$ cat src/rtl/gs_pkg.sv
// Shared constants and the saturating clamp for the Gram-Schmidt column-update datapath.
package gs_pkg;

  localparam int unsigned GS_W    = 16;
  localparam int unsigned GS_FRAC = 10;
  localparam int unsigned GS_N    = 4;

  localparam logic signed [GS_W-1:0] ONE_FX  = GS_W'(1 << GS_FRAC);
  localparam logic signed [GS_W-1:0] SAT_MAX = {1'b0, {(GS_W-1){1'b1}}};
  localparam logic signed [GS_W-1:0] SAT_MIN = {1'b1, {(GS_W-1){1'b0}}};

  localparam logic signed [2*GS_W-1:0] SAT_MAX_2W = {{GS_W{1'b0}}, SAT_MAX};
  localparam logic signed [2*GS_W-1:0] SAT_MIN_2W = {{GS_W{1'b1}}, SAT_MIN};

  // Clamp a double-width signed value into the element range.
  function automatic logic [GS_W-1:0] sat_w(input logic signed [2*GS_W-1:0] x);
    if (x > SAT_MAX_2W)      sat_w = SAT_MAX;
    else if (x < SAT_MIN_2W) sat_w = SAT_MIN;
    else                     sat_w = x[GS_W-1:0];
  endfunction

endpackage

$ cat src/rtl/gs_lane_mac.sv
// One lane of aj' = aj - rij*qi: multiply, round, subtract+saturate, each in its own stage.
module gs_lane_mac
  import gs_pkg::*;
#(
  parameter int unsigned W    = GS_W,
  parameter int unsigned FRAC = GS_FRAC
) (
  input  logic         clk,
  input  logic         rst_n,
  input  logic         en1,
  input  logic         en2,
  input  logic         en3,
  input  logic [W-1:0] rij,
  input  logic [W-1:0] qi,
  input  logic [W-1:0] aj,
  output logic [W-1:0] d,
  output logic         sat_c
);

  localparam int unsigned PW = 2 * W;
  localparam int unsigned RW = PW - FRAC;
  localparam logic signed [PW-1:0] RND = PW'(1) << (FRAC - 1);

  logic signed [PW-1:0] p_q, p_d;
  logic signed [RW-1:0] r_q, r_d;
  logic [W-1:0] aj1_q, aj1_d, aj2_q, aj2_d;
  logic [W-1:0] d_q, d_d;
  logic signed [PW-1:0] p_rnd;
  logic signed [PW-1:0] diff;
  logic [W-1:0] d_sat;

  always_comb begin
    p_d   = p_q;
    r_d   = r_q;
    aj1_d = aj1_q;
    aj2_d = aj2_q;
    d_d   = d_q;
    p_rnd = p_q + RND;
    diff  = PW'($signed(aj2_q)) - PW'(r_q);
    // Result fits W bits only if the bits above the sign are all copies of it.
    sat_c = (diff[PW-1:W-1] != {(W+1){diff[PW-1]}});
    if (en1) begin
      p_d   = PW'($signed(rij)) * PW'($signed(qi));
      aj1_d = aj;
    end
    if (en2) begin
      r_d   = p_rnd[PW-1:FRAC];
      aj2_d = aj1_q;
    end
    if (en3) d_d = d_sat;
  end

  if (W == GS_W) begin : g_pkg_sat
    assign d_sat = sat_w(diff);
  end else begin : g_gen_sat
    assign d_sat = sat_c ? {diff[PW-1], {(W-1){~diff[PW-1]}}} : diff[W-1:0];
  end

  always_ff @(posedge clk or negedge rst_n) begin
    if (!rst_n) begin
      p_q   <= '0;
      r_q   <= '0;
      aj1_q <= '0;
      aj2_q <= '0;
      d_q   <= '0;
    end else begin
      p_q   <= p_d;
      r_q   <= r_d;
      aj1_q <= aj1_d;
      aj2_q <= aj2_d;
      d_q   <= d_d;
    end
  end

  assign d = d_q;

endmodule

$ cat src/rtl/gs_column_update.sv
// Gram-Schmidt column update: N lanes of aj - rij*qi with a 3-stage valid/ready pipeline.
module gs_column_update
  import gs_pkg::*;
#(
  parameter int unsigned W    = GS_W,
  parameter int unsigned FRAC = GS_FRAC,
  parameter int unsigned N    = GS_N
) (
  input  logic           clk,
  input  logic           rst_n,
  input  logic           in_valid,
  output logic           in_ready,
  input  logic [W-1:0]   in_rij,
  input  logic [N*W-1:0] in_qi,
  input  logic [N*W-1:0] in_aj,
  input  logic           in_last,
  input  logic           clr_sat,
  output logic           out_valid,
  input  logic           out_ready,
  output logic [N*W-1:0] out_aj,
  output logic           out_last,
  output logic           sat_flag
);

  logic v1_q, v1_d, v2_q, v2_d, v3_q, v3_d;
  logic last1_q, last1_d, last2_q, last2_d, last3_q, last3_d;
  logic sat_q, sat_d;
  logic load1, load2, load3;
  logic [N-1:0] lane_sat;

  // Back-pressure ripples from out_ready to in_ready with no skid storage.
  always_comb begin
    load3    = v2_q && (!v3_q || out_ready);
    load2    = v1_q && (!v2_q || load3);
    in_ready = !v1_q || load2;
    load1    = in_valid && in_ready;

    v1_d    = load1 ? 1'b1 : (load2 ? 1'b0 : v1_q);
    v2_d    = load2 ? 1'b1 : (load3 ? 1'b0 : v2_q);
    v3_d    = load3 ? 1'b1 : (out_ready ? 1'b0 : v3_q);
    last1_d = load1 ? in_last : last1_q;
    last2_d = load2 ? last1_q : last2_q;
    last3_d = load3 ? last2_q : last3_q;

    sat_d = sat_q;
    if (load3 && (|lane_sat)) sat_d = 1'b1;
    else if (clr_sat)         sat_d = 1'b0;
  end

  always_ff @(posedge clk or negedge rst_n) begin
    if (!rst_n) begin
      v1_q    <= 1'b0;
      v2_q    <= 1'b0;
      v3_q    <= 1'b0;
      last1_q <= 1'b0;
      last2_q <= 1'b0;
      last3_q <= 1'b0;
      sat_q   <= 1'b0;
    end else begin
      v1_q    <= v1_d;
      v2_q    <= v2_d;
      v3_q    <= v3_d;
      last1_q <= last1_d;
      last2_q <= last2_d;
      last3_q <= last3_d;
      sat_q   <= sat_d;
    end
  end

  for (genvar k = 0; k < N; k++) begin : g_lane
    gs_lane_mac #(.W(W), .FRAC(FRAC)) u_lane (
      .clk   (clk),
      .rst_n (rst_n),
      .en1   (load1),
      .en2   (load2),
      .en3   (load3),
      .rij   (in_rij),
      .qi    (in_qi[k*W +: W]),
      .aj    (in_aj[k*W +: W]),
      .d     (out_aj[k*W +: W]),
      .sat_c (lane_sat[k])
    );
  end

  assign out_valid = v3_q;
  assign out_last  = last3_q;
  assign sat_flag  = sat_q;

endmodule

$ cat config.mk
export PLATFORM = ihp-sg13g2
export DESIGN_NAME = gs_column_update
export DESIGN_NICKNAME = d
export VERILOG_FILES = /design/src/rtl/gs_pkg.sv /design/src/rtl/gs_lane_mac.sv /design/src/rtl/gs_column_update.sv
export SDC_FILE = /design/constraint.sdc
export NUM_CORES = 2
export LEC_CHECK = 0
export BUFFER_PORTS_ARGS = -buffer_cell sg13g2_buf_2
export CORE_ASPECT_RATIO = 2
export CORE_UTILIZATION = 60
export DETAILED_ROUTE_END_ITERATION = 10
export GPL_ROUTABILITY_DRIVEN = 0
export PLACE_DENSITY = 0.78
export SYNTH_ARGS = -nofsm -noshare
export SYNTH_HDL_FRONTEND = slang
export SYNTH_SLANG_ARGS = --single-unit
$ cat constraint.sdc
create_clock -name clk -period 5.7 [get_ports clk]
set_input_delay 0 -clock clk [delete_from_list [all_inputs] [get_ports clk]]
set_output_delay 0 -clock clk [all_outputs]
set_load 0.02 [all_outputs]
==> run_results.csv <==
group,metric,value,unit
clock_network,cts_sinks,379,
logic_synthesis,ys_top_cells_by_count,"nand2_1, xnor2_1, o21ai_1",
logic_synthesis,synth_ff_type,"dfrbpq_1",
worst_setup_path,ff2ff_path_depth,34,
hold_path,min_from,"in_aj[57]",
logic_synthesis,synth_cell_types,38,
worst_setup_path,critPathKind,"primary input to register",
timing,rsz0062_at_grt,"true",
timing,finalCritPeriodShare,0.936,
global_routing,grt_pass1_wl,408000,um
power_and_ir_drop,power_frac_comb,0.760,
timing,fmax,187,MHz
global_routing,grt_max_degree,9,
logic_synthesis,post-synth-top-count-cell,"nand2_1",
clock_network,cts_buffers,57,
floorplanning,dieArea,0.243,sq mm
timing,maxSlewViolCount,0,
global_routing,grt_pass1_vias,62200,
worst_setup_path,critPathMaxStageDelay,0.31,ns
timing,tightest_slew,0.530,ns
clock_network,ctsHtreeMaxLevel,3,
logic_synthesis,ys_seq_area_frac,0.149,
logic_synthesis,synth_top_area_share,0.209,
detailed_routing,wl_metal4,30700,um
worst_setup_path,path_buf_inv,6,
detailed_routing,firstDrtPassIters,7,
final_layout,area_growth,-0.000370,%
worst_setup_path,crit_family,"compound AO/OA/AOI/OAI gates",
timing,fin_crit,5.34,ns
worst_setup_path,path_max_fanout,8,
power_and_ir_drop,pwr_density_cell,271,mW/mm^2
timing,hold_viol_final,0,
run_status,status,"finished, final reports clean",
logic_synthesis,netlist_area,0.125,sq mm
power_and_ir_drop,peakVddDrop,19.5,mV
placement,dp_hpwl,224000,um
logic_synthesis,ys_seq_elements,379,
floorplanning,coreArea,0.207,sq mm
power_and_ir_drop,swShare,0.488,
worst_setup_path,reg2reg_slack,0.68,ns
clock_network,cts_tree,"done",
floorplanning,ios,218,
power_and_ir_drop,intPower,0.0173,W
detailed_routing,via_per_inst,6.40,
worst_setup_path,critPathLaunchType,"primary input",
global_routing,gr-usage-all-layers,0.136,
final_layout,drive_gt1_frac,0.0344,
floorplanning,die_h,680,um
global_routing,antenna_found_initial,2,
logic_synthesis,synth.net_count,11100,
job,max_cap_violations,0,
floorplanning,initial_core_util,0.603,
hold_path,min_path_type,"primary input to register",
worst_setup_path,rr_endpoint,"g_lane[0].u_lane.d[14]$_DFFE_PN0P_",
clock_network,root_buffer,"buf_16",
clock_network,ctsLongestPathBuffers,3,
logic_synthesis,yosysTopAreaCell,"xnor2_1",
timing,slew-limit-headroom,0.789,
timing,drv_fanout,0,
logic_synthesis,yosys-top-cells-area,"xnor2_1, dfrbpq_1, nand2_1",
floorplanning,dieWidth,358,um
power_and_ir_drop,seq_power_share,0.173,
logic_synthesis,syn-instance-count,10900,
final_layout,finalNonFillerCells,10700,
detailed_routing,metal2_length,137000,um
hold_path,holdPathStages,3,
worst_setup_path,worst_ep_required_time,5.86,ns
logic_synthesis,yosysWarnings,1,
power_and_ir_drop,power.net_switching,0.0165,W
power_and_ir_drop,p_leak,5720,nW
detailed_routing,routed_wl,264000,um
detailed_routing,drtIter0Drc,5548,
final_layout,fin_area,0.125,sq mm
detailed_routing,wl_metal3,96500,um
logic_synthesis,postSynthAreaPerCell,11.4,sq um
hold_path,hold_end,"g_lane[3].u_lane.aj1_q[9]$_DFFE_PN0P_",
floorplanning,nWellTaps,0,
final_layout,n_antenna_cell,0,
clock_network,clk_pin_slew_worst_paths,0.03,ns
placement,place_inst,10600,
timing,setup_viol,0,
worst_setup_path,cp.arrival,5.50,ns
clock_network,clock_latency,0.29,ns
detailed_routing,antenna_left,0,
worst_setup_path,crit_slowest_cell,"a221oi_1",
detailed_routing,wl_per_cell,24.6,um
power_and_ir_drop,p_clk_frac,0.067,
detailed_routing,vias,68800,
timing,fin_skew,0.0104,ns
global_routing,gr-total-overflow,0,
placement,portBuffers,217,
final_layout,fin_nets,10900,
placement,placed_cell_area,0.121,sq mm
worst_setup_path,endpoint_kind,"register",
floorplanning,rows,170,
detailed_routing,drc,0,
worst_setup_path,reg2reg_from,"g_lane[0].u_lane.r_q[0]$_DFFE_PN0P_",
layer usage:
| layer | global-route usage | part of all wire | vias up |
|---|---|---|---|
| Metal2 | 0.365 | 0.52 | 30400 |
| Metal5 | 0 | 0.00067 | - |
| Metal3 | 0.180 | 0.37 | 3538 |
| Metal1 | - | - | 34800 |
| Metal4 | 0.0190 | 0.12 | 28 |
logic make-up (layout without fill, tap and decap cells):
kind of cell / Yosys count / count (layout) / synth area share
buf+inv: 1550 / 1381 / 0.103
flops: 379 / 379 / 0.149
compound gates: 2220 / 2220 / 0.172
xor+xnor: 2354 / 2354 / 0.274
simple gates: 4191 / 4191 / 0.270
mux: 223 / 223 / 0.0324
worst max-delay path by stage:
stage                   start                              endpoint  slack, ns  cells past startpoint
floorplan           in_rij[0]  g_lane[1].u_lane.p_q[31]$_DFFE_PN0P_       1.13                     46
global placement    in_rij[2]  g_lane[1].u_lane.p_q[31]$_DFFE_PN0P_       0.11                     37
detailed placement  in_rij[5]  g_lane[2].u_lane.p_q[30]$_DFFE_PN0P_       0.03                     36
CTS                 in_rij[5]  g_lane[2].u_lane.p_q[30]$_DFFE_PN0P_       0.39                     36
global route        in_rij[4]  g_lane[2].u_lane.p_q[30]$_DFFE_PN0P_      -0.02                     39
finish              in_rij[2]  g_lane[3].u_lane.p_q[31]$_DFFE_PN0P_       0.36                     39
worst reg2reg max path, delay by kind of cell, from the launching register on:
family / cells / stage delay [ns]
compound gates: 22 / 3.20
buf+inv: 2 / 0.29
flops: 1 / 0.21
xor+xnor: 1 / 0.24
simple gates: 9 / 0.98
power groups by stage:
stage | clock [W] | sequential [W] | combinational [W]
after floorplan | 0 | 0.00568 | 0.0212
after global placement | 0 | 0.00584 | 0.0247
after detailed placement | 0 | 0.00588 | 0.0255
after CTS | 0.00231 | 0.00586 | 0.0256
after global routing | 0.00239 | 0.00595 | 0.0285
final | 0.00228 | 0.00585 | 0.0257
area by class of cell:
type / count / area (sq um)
multi-input cells: 8988 / 93400
fillers: 11800 / 82100
flip-flops and latches: 379 / 18600
repair buffers: 1014 / 8580
clock buffers: 58 / 2630
inverters: 309 / 1690
state kept, by name (all words and copies together) (netlist names):
signal / count
g_lane.u_lane.p_q: 92
g_lane.u_lane.r_q: 88
g_lane.u_lane.aj1_q: 64
g_lane.u_lane.aj2_q: 64
g_lane.u_lane.d: 64
last1_q: 1
last2_q: 1
out_last: 1
out_valid: 1
sat_flag: 1
v1_q: 1
v2_q: 1
through the flow:
step                hold slack [ns]  setup slack, ns  utilization  power [W]  TNS [ns]
floorplan                    0.0968             1.13            -     0.0269         0
global placement              0.172            0.109        0.584     0.0305         0
detailed placement            0.183           0.0258        0.584     0.0314         0
CTS                           0.172            0.391        0.602     0.0338         0
global route                  0.159          -0.0190        0.603     0.0369   -0.0190
finish                        0.262            0.365        0.603     0.0338         0
what timing repair did:
item                                   4_1_cts  5_1_grt
endpoints found under the hold margin       71        0
setup endpoints to repair                    0        7
hold buffers                                70        0
resized for setup                            0        3
setup buffers                                0       22
cells in the final DEF (no fill, tap or decap), types with 89 or more instances in the layout:
| master | instances |
|---|---|
| nor3_1 | 89 |
| a22oi_1 | 157 |
| o21ai_1 | 1219 |
| nor2_1 | 832 |
| and2_1 | 331 |
| nand2_1 | 1882 |
| buf_2 | 279 |
| nor2b_1 | 183 |
| xnor2_1 | 1799 |
| dfrbpq_1 | 379 |
| or2_1 | 286 |
| xor2_1 | 555 |
| a21o_1 | 164 |
| nand3_1 | 147 |
| buf_1 | 656 |
| mux2_1 | 223 |
| inv_1 | 307 |
| nand2b_1 | 245 |
| a21oi_1 | 594 |
Note: power is estimated with default switching activity, not from simulation.
